**src/rtl/pipe_hazard_ctrl.sv**
```systemverilog
// Sequencing controller for a 5-stage IF/ID/EX/MEM/WB pipeline without forwarding.
// Detects RAW hazards between ID sources and in-flight destinations, stalls until
// they clear, redirects on taken branches, freezes on halt requests and counts
// stall cycles and branch redirects in saturating counters.
module pipe_hazard_ctrl #(
    parameter int unsigned RW = 5,
    parameter int unsigned CW = 16
) (
    input  logic          clk,
    input  logic          Reset,
    input  logic [RW-1:0] id_rs,
    input  logic [RW-1:0] id_rt,
    input  logic          id_rs_used,
    input  logic          id_rt_used,
    input  logic [RW-1:0] ex_rd,
    input  logic          ex_regwrite,
    input  logic [RW-1:0] mem_rd,
    input  logic          mem_regwrite,
    input  logic [RW-1:0] wb_rd,
    input  logic          wb_regwrite,
    input  logic          branch_taken,
    input  logic          halt_req,
    output logic          pc_en,
    output logic          pc_sel,
    output logic          en_ifid,
    output logic          en_idex,
    output logic          en_exmem,
    output logic          en_memwb,
    output logic          flush_ifid,
    output logic          flush_idex,
    output logic          halted,
    output logic [CW-1:0] stall_cnt,
    output logic [CW-1:0] flush_cnt
);

    typedef enum logic [1:0] {
        StRun,
        StStall,
        StHalt
    } state_t;

    state_t        state_q, state_d;
    logic [CW-1:0] stall_cnt_q, flush_cnt_q;
    logic          rs_match, rt_match, hz;
    logic          stall_inc, flush_inc;

    // A WB producer still hazards: the register bank has no write-through.
    assign rs_match = (ex_regwrite  && (ex_rd  == id_rs)) ||
                      (mem_regwrite && (mem_rd == id_rs)) ||
                      (wb_regwrite  && (wb_rd  == id_rs));
    assign rt_match = (ex_regwrite  && (ex_rd  == id_rt)) ||
                      (mem_regwrite && (mem_rd == id_rt)) ||
                      (wb_regwrite  && (wb_rd  == id_rt));

    // Register 0 is hardwired, so it never creates a dependency.
    assign hz = (id_rs_used && (id_rs != '0) && rs_match) ||
                (id_rt_used && (id_rt != '0) && rt_match);

    // Per-cycle decision: outputs, next state and counter increments.
    always_comb begin
        pc_en      = 1'b1;
        pc_sel     = 1'b0;
        en_ifid    = 1'b1;
        en_idex    = 1'b1;
        en_exmem   = 1'b1;
        en_memwb   = 1'b1;
        flush_ifid = 1'b0;
        flush_idex = 1'b0;
        halted     = 1'b0;
        state_d    = StRun;
        stall_inc  = 1'b0;
        flush_inc  = 1'b0;

        if (Reset) begin
            pc_en      = 1'b0;
            en_ifid    = 1'b0;
            en_idex    = 1'b0;
            en_exmem   = 1'b0;
            en_memwb   = 1'b0;
            flush_ifid = 1'b1;
            flush_idex = 1'b1;
            state_d    = StRun;
        end else if (state_q == StHalt) begin
            // Frozen pipeline: branch and hazard inputs are ignored.
            pc_en    = 1'b0;
            en_ifid  = 1'b0;
            en_idex  = 1'b0;
            en_exmem = 1'b0;
            en_memwb = 1'b0;
            halted   = 1'b1;
            state_d  = halt_req ? StHalt : StRun;
        end else if (branch_taken) begin
            // Squash IF and ID; the hazard of the squashed ID instruction is moot.
            pc_sel     = 1'b1;
            flush_ifid = 1'b1;
            flush_idex = 1'b1;
            flush_inc  = 1'b1;
            state_d    = StRun;
        end else if (hz) begin
            // Hold PC and IF/ID, inject a bubble into ID/EX, let older stages drain.
            pc_en      = 1'b0;
            en_ifid    = 1'b0;
            flush_idex = 1'b1;
            stall_inc  = 1'b1;
            state_d    = StStall;
        end else begin
            // Normal advance; a halt request takes effect after this cycle.
            state_d = halt_req ? StHalt : StRun;
        end
    end

    // State register and saturating event counters.
    always_ff @(posedge clk) begin
        if (Reset) begin
            state_q     <= StRun;
            stall_cnt_q <= '0;
            flush_cnt_q <= '0;
        end else begin
            state_q <= state_d;
            if (stall_inc && (stall_cnt_q != '1)) begin
                stall_cnt_q <= stall_cnt_q + 1'b1;
            end
            if (flush_inc && (flush_cnt_q != '1)) begin
                flush_cnt_q <= flush_cnt_q + 1'b1;
            end
        end
    end

    assign stall_cnt = stall_cnt_q;
    assign flush_cnt = flush_cnt_q;

endmodule
```
**config.mk**
```make
export PLATFORM = asap7
export DESIGN_NAME = pipe_hazard_ctrl
export DESIGN_NICKNAME = d
export VERILOG_FILES = /design/src/rtl/pipe_hazard_ctrl.sv
export SDC_FILE = /design/constraint.sdc
export NUM_CORES = 1
export LEC_CHECK = 0
export ABC_AREA = 1
export BUFFER_PORTS_ARGS = -buffer_cell BUFx4_ASAP7_75t_R
export CAP_MARGIN = 20
export CORE_MARGIN = 1
export CORE_UTILIZATION = 40
export CORNER = TC
export DETAILED_ROUTE_END_ITERATION = 10
export HOLD_SLACK_MARGIN = 10.0
export SYNTH_ARGS = -nofsm -noshare
export SYNTH_HDL_FRONTEND = slang
export SYNTH_SLANG_ARGS = --single-unit
```
**constraint.sdc**
```tcl
# times in ps, capacitances in fF
create_clock -name clk -period 387 [get_ports clk]
set_input_delay 19.35 -clock clk [delete_from_list [all_inputs] [get_ports clk]]
set_output_delay 19.35 -clock clk [all_outputs]
set_load 5 [all_outputs]
```
# Word-level counts from Yosys, hierarchy flattened
# Cells that the tools add are included.
dict set report classes {
  add_sub_neg 2
  n_mux 23
  reduce_logical 19
  n_eq_ne 9
}
# cell count
set ops {}
lappend ops {{$add 16x1->16 const B} 2}
lappend ops {{$ne 16x16->1 const B} 2}
lappend ops {{$eq 5x5->1} 6}
lappend ops {{$mux 1} 19}
lappend ops {{$logic_and 1x1->1} 12}
lappend ops {{$reduce_bool 5->1} 2}
lappend ops {{$mux 2} 4}
lappend ops {{$logic_or 1x1->1} 5}
lappend ops {{$eq 2x2->1 const B} 1}
dict set report totals {
  wordCells 56
  input_bits 34
  regBits 34
}

# Depth between registers and ports, before layout
# Gate-level depths: netlist (run 1).
dict set report logic_depth {
  depth_word 11
  depth_mapped 10
  ltp_nobuf 10
}

# Least setup slack after synthesis (run 1)
# Ideal clock, no wire load.
dict set report synth_path {
  kind {register -> register}
  from {register flush_cnt_q[0] (netlist: flush_cnt[0])}
  to {register flush_cnt_q[13] (netlist: flush_cnt[13])}
  slack_ps 86.1
  stages_incl_launch_ff 10
  arrival_ps 279.4
  cell_sequence {DFFHQNx1 > NOR2x1 > NAND3x1 > NOR3x1 > NAND3x2 > NOR3x1 > AOI21x1 > BUFx6f > OAI21x1 > AOI21x1}
}
dict set report synth_via {
  elab_chain_len 2
  elab_cells_between_ends 3
  cone_classes {1 x add/sub; 1 x eq/ne; 1 x reduce/logical}
}
# item line
set synth_rtl {}
lappend synth_rtl {{start: declaration} 43} ;# logic [CW-1:0] stall_cnt_q, flush_cnt_q;
lappend synth_rtl {{start signal: assignment} 124} ;# flush_cnt_q <= flush_cnt_q + 1'b1;
lappend synth_rtl {{parallel branches: the longest is 2 deep, another holds $add 16x1->16} n/a}
# Parallel ways; which one is timed is not known.
# A chain may end at the register's enable or synchronous reset.

# Worst setup path after layout (run 1)
dict set report layout_path {
  from {register stall_cnt_q[0] (netlist: stall_cnt[0])}
  to {register stall_cnt_q[12] (netlist: stall_cnt[12])}
}
dict set report layout_via {
  elab_chain_len 2
  elab_cells_between_ends 3
  cone_classes {1 x add/sub; 1 x eq/ne; 1 x reduce/logical}
}
# item line
set layout_rtl {}
lappend layout_rtl {{start: declaration} 43}
lappend layout_rtl {{start signal: assignment} 121} ;# stall_cnt_q <= stall_cnt_q + 1'b1;
lappend layout_rtl {{parallel branches: the longest is 2 deep, another holds $add 16x1->16} n/a}
# Parallel ways; which one is timed is not known.

==> implementation parameters, run 1 <==
Parameter                              Value

Run status
  Run status ... finished clean

Finish
  Filler-free cell count of the finished design ... 504
  Filler Cells Inserted ... 585
  Growth of design area from synthesis to finish ... 21.3%
  Net count, final ... 462
  Post-route cell area ... 54.5 um^2
  Diodes inserted ... 0
  Fin util ... 0.504
  Fraction of layout instances using a drive strength above 1 ... 0.395

Routing
  Detail Route M4 WL ... 63 um
  Wire length on M2 ... 352 um
  Post-DRT Antenna Nets ... 0
  Post-detailed-route wirelength per cell ... 1.68 um
  Detailed Route WL ... 847 um
  Number of vias in the routed layout ... 3,095
  Number of vias per cell ... 6.14
  DR iter-0 viols ... 16
  Total iterations of the first detailed-routing run ... 3
  Residual DRC count ... 0
  M3 routed WL ... 387 um

Worst setup path
  Critical path startpoint category ... register
  Register-to-register path setup slack ... 38 ps
  Type of the setup path with the least slack ... register to register
  Reg2reg path depth ... 8
  Maximum fanout count along the critical path ... 16
  Data arrival, critical path ... 393 ps
  Sort of element at the end of the critical path ... register
  Beginning of the worst register-to-register path ... stall_cnt[0]
  Worst flop-to-flop path endpoint ... stall_cnt[12]
  Required time reported for the critical path endpoint ... 431 ps

Timing
  Setup violations, final ... 0
  Post-route setup TNS ... 0 ps
  Achievable Freq ... 2860 MHz
  Unrepaired setup endpoints after global routing ... false
  Smallest setup slack after layout ... 37.8 ps
  Tcrit/Tclk final ... 0.902
  Clk_skew ... 6.81 ps
  Slew Limit Fails ... 0
  Relative max-transition margin ... 0.659
  Transition time of the tightest slew-check pin ... 109 ps
  Endpoints failing hold ... 0
  Final critical delay including setup and external delays ... 349 ps
  WHS ... 20.4 ps

Clock tree
  Worst-skew pair later-pin latency ... 53 ps
  CTS root buf ... BUFx2
  Clock buffer count from CTS ... 5
  CTS H-tree lvls ... 2
  CTS sink count ... 34
  TritonCTS clock tree ... done
  Number of buffers on the longest clock path ... 2
  CTS clk-pin slew, worst paths ... 36 ps

Placed design
  Dpl cell area ... 53.6 um^2
  Pre-CTS setup slack ... 45.2 ps
  Number of port buffers ... 74
  DPL Wire Length ... 688 um
  Cells after DPL ... 493
  Routability congestion estimate from global placement ... 0.513

Die
  Placement Rows ... 38
  Width of the die ... 12.6 um
  Die Y-Extent ... 12.6 um
  Total I/O pin count ... 75
  DIE AREA ... 159 um^2
  Area of the placeable core ... 108 um^2
  Effective utilization at floorplan ... 0.416

Synthesis
  Most instantiated library cell after synthesis ... INVx1
  Commonest cells in the synthesized netlist ... INVx1 (42), OAI21x1 (38), NOR2x1 (35), DFFHQNx1 (34), AOI21x1 (33)
  Flop and latch count out of synthesis ... 34
  Fraction of post-synthesis cell area in the top cell type by area ... 0.221
  Cell type contributing the most total cell area after synthesis ... DFFHQNx1
  Mapped Cells ... 352
  Summed instance area of the synthesized netlist ... 44.9 um^2
  Ranking of synthesized cells by area ... DFFHQNx1 (22%), XOR2x2 (10%), OAI21x1 (9.9%)
  Ys flop type ... DFFHQNx1
  Avg Synthesized Cell Area ... 0.128 um^2
  Syn. warnings ... 1
  Yosys cell types ... 36
  Asr flop ratio synth ... 0
  Seq/Total Area, Yosys ... 0.221
  Post-synthesis net count ... 386

Power
  Final Total Pwr ... 217 uW
  Total power divided by cell area ... 3990 nW/um^2
  Leak ... 50.1 nW
  IR drop worst, VDD ... 1460 uV

Job
  Maximum Capacitance Violations ... 0

GRT
  Maximum number of pins on one net before global-route repair ... 24
  Via count of the first global-routing pass ... 3,102
  Total grt overflow ... 0
  Total global-route track usage ... 0.0675
  Global-route wire length before repair ... 1430 um

Min path
  Type of the worst min-delay path ... input port to register
  Startpoint of the tightest hold check path ... branch_taken
  Worst hold endpoint ... flush_cnt[15]
  Hold Path Cell Cnt ... 3
## cell families after synthesis
group | Yosys count | synth area share
AOI/OAI and AO/OA | 84 | 0.215
xor gates and xnor gates | 48 | 0.172
buffers and inverters | 66 | 0.0896
DFF | 34 | 0.221
and+or+nand+nor | 120 | 0.303
## worst max-delay path, cell delays in order (launching register included)
cell and delay [ps]:
DFFHQNx1 76, NOR2x2 22, AND3x4 35, AND4x2 49
NAND2x2 17, NOR2x2 55, INVx6 37, NAND3x1 30
AOI21x1 12
## metal layers
layer	up-vias	GRT usage
M1	1277	-
M2	1641	0.154
M3	124	0.127
M4	51	0.0254
M5	2	0.0244
M6	0	0
M7	-	0
## worst max-delay path by stage
stage	cells after the start	slack (ps)	start	endpoint
6_report	8	38	stall_cnt[0]	stall_cnt[12]
5_1_grt	8	25	stall_cnt[0]	stall_cnt[10]
4_1_cts	8	38	stall_cnt[0]	stall_cnt[11]
3_5_place_dp	8	45	stall_cnt[0]	stall_cnt[0]
3_3_place_gp	9	49	flush_cnt[0]	flush_cnt[9]
2_1_floorplan	9	86	flush_cnt[0]	flush_cnt[13]
## sequential cells by signal (all words and copies together) (netlist names)
signal / flops
state_q: 2
stall_cnt: 16
flush_cnt: 16
## placed cells by master (no fill, tap or decap), drive strengths merged
master,synthesis,layout
AND2,8,8
AND3,5,5
AND4,5,5
AO21,4,4
AO32,1,1
AOI21,33,33
BUF,14,89
DFFHQN,34,34
INV,52,53
NAND2,26,26
NAND3,26,26
NOR2,37,37
NOR3,6,6
OA21,6,6
OAI21,38,38
OAI22,2,2
OR2,1,1
OR3,5,5
OR4,1,1
XNOR2,17,17
XOR2,31,31
## where the power goes
part | internal, mW | total [mW] | switching [mW]
Sequential | 0.104 | 0.105 | 0.000739
Clock | 0.0190 | 0.0550 | 0.0360
Combinational | 0.0290 | 0.0578 | 0.0287
## what timing repair did
action	4_1_cts	5_1_grt
endpoints found under the hold margin	5	0
resized for setup	0	0
hold buffers	4	0
setup buffers	0	0
## layout make-up
class / count / area (um^2) / area share
Tap cell: 76 / 2.22 / 0.0407
Timing Repair Buffer: 83 / 8.28 / 0.152
Sequential cell: 34 / 9.91 / 0.182
Clock inverter: 1 / 0.0729 / 0.00134
Inverter: 52 / 2.52 / 0.0463
Clock buffer: 6 / 0.481 / 0.00883
Multi-Input combinational cell: 252 / 31.0 / 0.569
Power figures use the tool's default switching activity.
==> run 2: changes to the inputs <==
--- a/config.mk
+++ b/config.mk
@@ -5,14 +5,15 @@
 export SDC_FILE = /design/constraint.sdc
 export NUM_CORES = 1
 export LEC_CHECK = 0
-export ABC_AREA = 1
 export BUFFER_PORTS_ARGS = -buffer_cell BUFx4_ASAP7_75t_R
 export CAP_MARGIN = 20
 export CORE_MARGIN = 1
 export CORE_UTILIZATION = 40
 export CORNER = TC
+export CTS_CLUSTER_DIAMETER = 20
 export DETAILED_ROUTE_END_ITERATION = 10
 export HOLD_SLACK_MARGIN = 10.0
+export PLACE_DENSITY = 0.65
 export SYNTH_ARGS = -nofsm -noshare
 export SYNTH_HDL_FRONTEND = slang
 export SYNTH_SLANG_ARGS = --single-unit
==> run 2 against run 1 <==
  * Clock skew is 0.28 ps lower
  * Sequential power hardly changed
  * Global-route usage increased by 0.061 points
  * Sequential share of layout area grew 5.0 points
  * Via count down 19%
  * First-iteration DRC count grew to 4.5 times the previous value
  * Clock power is 3.6% higher
  * Cell area is 22% lower
  * Power is 3.7% lower
  * Critical path type unchanged
  * Largest power group unchanged
==> implementation parameters, run 2 <==
Parameter                              Value

Routing
  Post-DRT Antenna Nets ... 0
  Total iterations of the first detailed-routing run ... 4
  Detail Route M4 WL ... 57 um
  Wire length on M2 ... 248 um
  Number of vias per cell ... 6.12
  Detailed Route WL ... 668 um
  M3 routed WL ... 322 um
  Top layer used by detailed routing ... M5
  Residual DRC count ... 0
  Number of vias in the routed layout ... 2,521
  DR iter-0 viols ... 72
  Post-detailed-route wirelength per cell ... 1.62 um

Synthesis
  Fraction of post-synthesis cell area in the top cell type by area ... 0.298
  Synthesized-area fraction occupied by adder cells ... 0
  Yosys cell types ... 33
  Largest family of logic cells by synthesized area ... simple AND/OR/NAND/NOR gates
  Summed instance area of the synthesized netlist ... 33.2 um^2
  Syn. warnings ... 1
  Fraction of the mapped netlist area in simple logic gates ... 0.284
  Avg Synthesized Cell Area ... 0.124 um^2
  Post-synthesis net count ... 302
  Mapped Cells ... 268
  Asr flop ratio synth ... 0
  Most instantiated library cell after synthesis ... INVx1
  Xor-xnor portion of the synthesized cell area ... 0.145
  Seq/Total Area, Yosys ... 0.298
  Cell type contributing the most total cell area after synthesis ... DFFHQNx1
  Flop and latch count out of synthesis ... 34
  Ranking of synthesized cells by area ... DFFHQNx1 (30%), XNOR2x2 (14%), INVx1 (5.8%)
  Share of the synthesized area in compound gates (AO/OA/AOI/OAI) ... 0.183
  Ys flop type ... DFFHQNx1
  Commonest cells in the synthesized netlist ... INVx1 (44), DFFHQNx1 (34), XNOR2x2 (30), OR3x1 (19), AND3x1 (14)

Clock tree
  Clock buffer count from CTS ... 5
  Cts repair resizes ... 0
  TritonCTS clock tree ... done
  CTS root buf ... BUFx2
  CTS sink count ... 34
  Post-CTS setup buffer count ... 0
  CTS H-tree lvls ... 2
  Worst-skew pair later-pin latency ... 55 ps
  Number of buffers on the longest clock path ... 2
  CTS clk-pin slew, worst paths ... 36 ps

Min path
  Startpoint of the tightest hold check path ... halt_req
  Type of the worst min-delay path ... input port to register
  Hold Path Cell Cnt ... 5
  Worst hold endpoint ... state_q[1]

GRT
  Maximum number of pins on one net before global-route repair ... 19
  Total grt overflow ... 0
  Total global-route track usage ... 0.0681
  Global-route wire length before repair ... 1090 um
  Via count of the first global-routing pass ... 2,554

Worst setup path
  Type of the setup path with the least slack ... register to register
  Cell with the largest stage delay on the worst path ... DFFHQNx1
  Largest stage delay, worst path ... 70 ps
  Required time reported for the critical path endpoint ... 427 ps
  Register-to-register path setup slack ... 33 ps
  Beginning of the worst register-to-register path ... stall_cnt[2]
  Cell breakdown of the critical path ... OR4x2 > OR3x2 > OR3x1 > NOR2x1 > AO21x2 > OR5x2 > AND3x1
  Top Family by Delay on Critical Path ... simple AND/OR/NAND/NOR gates
  Maximum fanout count along the critical path ... 16
  Critical path startpoint category ... register
  Sort of element at the end of the critical path ... register
  Crit path buffers/inverters ... 0
  Reg2reg path depth ... 7
  Worst flop-to-flop path endpoint ... stall_cnt[13]
  Path length in cells of the critical path ... 7
  Data arrival, critical path ... 394 ps

Job
  Maximum Capacitance Violations ... 0

Timing
  Clk_skew ... 6.53 ps
  Setup violations, final ... 0
  Unrepaired setup endpoints after global routing ... false
  Tcrit/Tclk final ... 0.915
  Endpoints failing hold ... 0
  Transition time of the tightest slew-check pin ... 102 ps
  Achievable Freq ... 2820 MHz
  Post-route setup TNS ... 0 ps
  Slew Limit Fails ... 0
  Final critical delay including setup and external delays ... 354 ps
  Relative max-transition margin ... 0.682

Finish
  Fin util ... 0.528
  Growth of design area from synthesis to finish ... 28.5%
  Most frequent standard cell in the layout excluding fill and tap cells ... BUFx4
  Diodes inserted ... 0
  Top library cells by usage in the layout, fill and taps aside ... BUFx4 (74), INVx1 (44), DFFHQNx1 (34), XNOR2x2 (30), OR3x1 (19)
  Net count, final ... 379
  Fraction of layout instances using a drive strength above 1 ... 0.497

Die
  Area of the placeable core ... 80.8 um^2
  Width of the die ... 11.1 um
  Total I/O pin count ... 75
  Die Y-Extent ... 11.1 um
  Effective utilization at floorplan ... 0.411
  Placement Rows ... 33
  DIE AREA ... 124 um^2

Placed design
  Routability congestion estimate from global placement ... 0.510
  Number of port buffers ... 74
  DPL Wire Length ... 544 um

Power
  Leak ... 41.5 nW
  Total power divided by cell area ... 4900 nW/um^2
  IR drop worst, VDD ... 1350 uV

Run status
  Run status ... finished clean
[run 2: cell types whose count changed after synthesis, moves of 24 or more]
cell / change
AOI21x1: -29
NAND3x1: -24
NOR2x1: -24
OAI21x1: -33
XOR2x2: -29
[run 2: area by class of cell]
cell class / count / area (um^2)
clock buffer: 5 / 0.365
clock inverter: 3 / 0.248
fill: 447 / 38.1
inverter: 44 / 1.92
multi-input combinational: 180 / 20.3
sequential: 34 / 9.91
tap: 66 / 1.92
timing repair buffer: 80 / 8.00
[run 2: metrics by stage]
stage | total power [mW] | area [um^2] | hold WS [ps] | cells | setup slack (ps)
6_report | 0.209 | 42.7 | 22.6 | 412 | 32.9
5_1_grt | 0.215 | 42.7 | 23.5 | 412 | 22.0
4_1_cts | 0.211 | 42.7 | 20.9 | 412 | 34.2
3_5_place_dp | 0.157 | 41.7 | 51.3 | 399 | 38.2
3_3_place_gp | 0.156 | 41.7 | 51.3 | 399 | 42.9
2_1_floorplan | 0.139 | 33.2 | 24.6 | 268 | 55.2
[run 2: kinds of logic after synthesis]
family                    count (synthesis)
AOI/OAI and AO/OA                        49
xor gates and xnor gates                 30
buffers and inverters                    54
DFF                                      34
and+or+nand+nor                         101
[run 2: repair_timing]
item	4_1_cts	5_1_grt
setup endpoints to repair	0	0
hold buffers	5	0
hold endpoints to repair	10	0
[run 2: worst max-delay path by stage]
stage / startpoint / slack (ps) / end
after floorplan: stall_cnt[2] / 55 / stall_cnt[0]
after global placement: stall_cnt[2] / 43 / stall_cnt[13]
after detailed placement: stall_cnt[2] / 38 / stall_cnt[13]
after CTS: stall_cnt[2] / 34 / stall_cnt[13]
after global routing: stall_cnt[2] / 22 / stall_cnt[13]
final: stall_cnt[2] / 33 / stall_cnt[13]
[run 2: report_power, final]
part	switching (mW)	total, mW	leakage (nW)	internal (mW)
clock network	0.0400	0.0570	0.622	0.0170
logic	0.0195	0.0477	33.5	0.0281
registers	0.000715	0.105	7.45	0.104
total	0.0603	0.209	41.5	0.149
[run 2: layer usage]
layer / GRT usage / vias up
M1: - / 1050
M2: 0.136 / 1303
M3: 0.138 / 121
M4: 0.0284 / 47
M5: 0.0295 / 0
M6: 0 / 0
M7: 0 / -
[run 2: worst register-to-register path: stages, from the launching register on]
cell and delay (ps):
DFFHQNx1 70, OR4x2 60, OR3x2 49, OR3x1 38, NOR2x1 17, AO21x2 44
OR5x2 39, AND3x1 24
==> run 3: changes to the inputs <==
==> config.mk (replaced) <==
export PLATFORM = asap7
export DESIGN_NAME = pipe_hazard_ctrl
export DESIGN_NICKNAME = d
export VERILOG_FILES = /design/src/rtl/pipe_hazard_ctrl.sv
export SDC_FILE = /design/constraint.sdc
export NUM_CORES = 1
export LEC_CHECK = 0
export CAP_MARGIN = 20
export CORE_MARGIN = 1
export CORE_UTILIZATION = 40
export CORNER = TC
export CTS_CLUSTER_DIAMETER = 20
export DETAILED_ROUTE_END_ITERATION = 10
export DONT_BUFFER_PORTS = 1
export HOLD_SLACK_MARGIN = 10.0
export SYNTH_ARGS = -nofsm -noshare
export SYNTH_HDL_FRONTEND = slang
export SYNTH_SLANG_ARGS = --single-unit
==> run 3 against run 2 <==
  * Worst setup slack improved by 1.1 ps
  * Power fell by 5.2%
  * Via count fell by 13%
  * Fmax rose by 0.31%
  * Cell area fell by 17%
  * Critical path depth did not move
  * Die area did not move
  * Non-clock buffer count fell by 70
  * Wire length fell by 6.9%
  * Clock skew fell by 1.7 ps
  * Sequential power barely moved
  * Critical path type unchanged
  * Largest cell class unchanged
==> implementation parameters, run 3 (synthesis gave the netlist of run 2 again) <==
Parameter                              Value

Die
  Area of the placeable core ... 80.8 um^2
  Placement Rows ... 33
  Total I/O pin count ... 75
  Effective utilization at floorplan ... 0.411
  DIE AREA ... 124 um^2
  Die Y-Extent ... 11.1 um
  Width of the die ... 11.1 um

Min path
  Type of the worst min-delay path ... input port to register

Placed design
  Pre-CTS setup slack ... 38.4 ps
  Number of port buffers ... 0
  DPL Wire Length ... 502 um
  Routability congestion estimate from global placement ... 0.498
  Dpl cell area ... 34.3 um^2
  Cells after DPL ... 326

Timing
  Transition time of the tightest slew-check pin ... 103 ps
  Relative max-transition margin ... 0.677
  Achievable Freq ... 2830 MHz
  Slew Limit Fails ... 0
  Smallest setup slack after layout ... 34.0 ps
  Final critical delay including setup and external delays ... 353 ps
  Clk_skew ... 4.82 ps
  Unrepaired setup endpoints after global routing ... false
  Setup violations, final ... 0
  Post-route setup TNS ... 0 ps
  Tcrit/Tclk final ... 0.912
  Endpoints failing hold ... 0

GRT
  Maximum number of pins on one net before global-route repair ... 24
  Via count of the first global-routing pass ... 2,106
  Global-route wire length before repair ... 995 um
  Total grt overflow ... 0
  Total global-route track usage ... 0.0629

Routing
  Number of vias in the routed layout ... 2,195
  Number of vias per cell ... 6.42
  Residual DRC count ... 0
  Detailed Route WL ... 622 um
  Post-detailed-route wirelength per cell ... 1.82 um
  DR iter-0 viols ... 101
  Post-DRT Antenna Nets ... 0
  Total iterations of the first detailed-routing run ... 4

Clock tree
  Clock buffer count from CTS ... 5
  CTS root buf ... BUFx2
  TritonCTS clock tree ... done
  CTS clk-pin slew, worst paths ... 34 ps
  Post-CTS setup buffer count ... 0
  Worst-skew pair later-pin latency ... 51 ps
  Number of buffers on the longest clock path ... 2
  CTS H-tree lvls ... 2
  CTS sink count ... 34

Worst setup path
  Sort of element at the end of the critical path ... register
  Maximum fanout count along the critical path ... 16
  Type of the setup path with the least slack ... register to register
  Required time reported for the critical path endpoint ... 426 ps
  Largest stage delay, worst path ... 70 ps
  Register-to-register path setup slack ... 34 ps
  Critical Path End ... stall_cnt[13]
  Worst flop-to-flop path endpoint ... stall_cnt[13]
  Cell breakdown of the critical path ... OR4x2 > OR3x2 > OR3x1 > NOR2x1 > AO21x2 > OR5x2 > AND3x1
  Critical path startpoint category ... register
  Beginning of the worst register-to-register path ... stall_cnt[2]
  Cell with the largest stage delay on the worst path ... DFFHQNx1
  Reg2reg path depth ... 7
  Data arrival, critical path ... 392 ps
  CP Launch Point ... stall_cnt[2]

Finish
  Post-route cell area ... 35.6 um^2
  Diodes inserted ... 0
  Growth of design area from synthesis to finish ... 7.02%
  Net count, final ... 309
  Filler-free cell count of the finished design ... 342
  Top library cells by usage in the layout, fill and taps aside ... INVx1 (44), DFFHQNx1 (34), XNOR2x2 (30), OR3x1 (19), AND3x1 (14)
  Most frequent standard cell in the layout excluding fill and tap cells ... INVx1
  Filler Cells Inserted ... 412
  Fraction of layout instances using a drive strength above 1 ... 0.370

Power
  Final Total Pwr ... 198 uW
  Leak ... 29.6 nW
  Total power divided by cell area ... 5580 nW/um^2
  IR drop worst, VDD ... 1440 uV

Job
  Maximum Capacitance Violations ... 0

Run status
  Run status ... finished clean
-- run 3: cell count changes in the layout (fill, tap and decap cells not counted), sizes merged --
cell	change
INV	-3
BUF	-67
-- run 3: metal layers --
| layer | global-route usage | wire length, um | up-vias |
|---|---|---|---|
| M1 | - | - | 910 |
| M2 | 0.131 | 231 | 1106 |
| M3 | 0.116 | 269 | 137 |
| M4 | 0.0336 | 73 | 42 |
| M5 | 0.0285 | 47 | 0 |
| M6 | 0 | 0 | 0 |
| M7 | 0 | 0 | - |
-- run 3: power by group --
group,switching (mW),leakage [nW],internal [mW]
Clock,0.0350,0.750,0.0272
Sequential,0.000702,7.45,0.104
Combinational,0.0136,21.4,0.0179
-- run 3: critical path, delay by kind of cell, from the launching register on --
| kind | cells | cell delay (ps) |
|---|---|---|
| DFF | 1 | 70 |
| AOI/OAI and AO/OA | 1 | 44 |
| and+or+nand+nor | 6 | 223 |
-- run 3: per-stage QoR --
step                hold slack [ps]  utilization
floorplan                      24.6            -
global placement               15.9        0.424
detailed placement             15.9        0.424
CTS                            10.2        0.439
global route                   10.7        0.440
finish                         12.2        0.440
-- run 3: layout make-up --
type,count,area (um^2),area share
Timing Repair Buffer,10,0.758,0.0213
Clock buffer,8,0.714,0.0201
Multi-Input combinational cell,180,20.3,0.572
Tap cell,66,1.92,0.0541
Sequential cell,34,9.91,0.279
Inverter,44,1.92,0.0541
-- run 3: worst min-delay path by stage --
stage                             from           end  depth (start not counted)  slack, ps
after global placement           Reset  flush_cnt[8]                          1         16
after CTS                 mem_regwrite    state_q[0]                          4         10
after global routing          halt_req    state_q[1]                          5         11
after detailed placement         Reset  flush_cnt[8]                          1         16
after floorplan               halt_req    state_q[1]                          2         25
final                     mem_regwrite    state_q[0]                          4         12
-- run 3: what timing repair did --
item / CTS / global route
hold endpoints to repair: 12 / 1
hold buffers: 7 / 1
gates resized for setup: 0 / 0
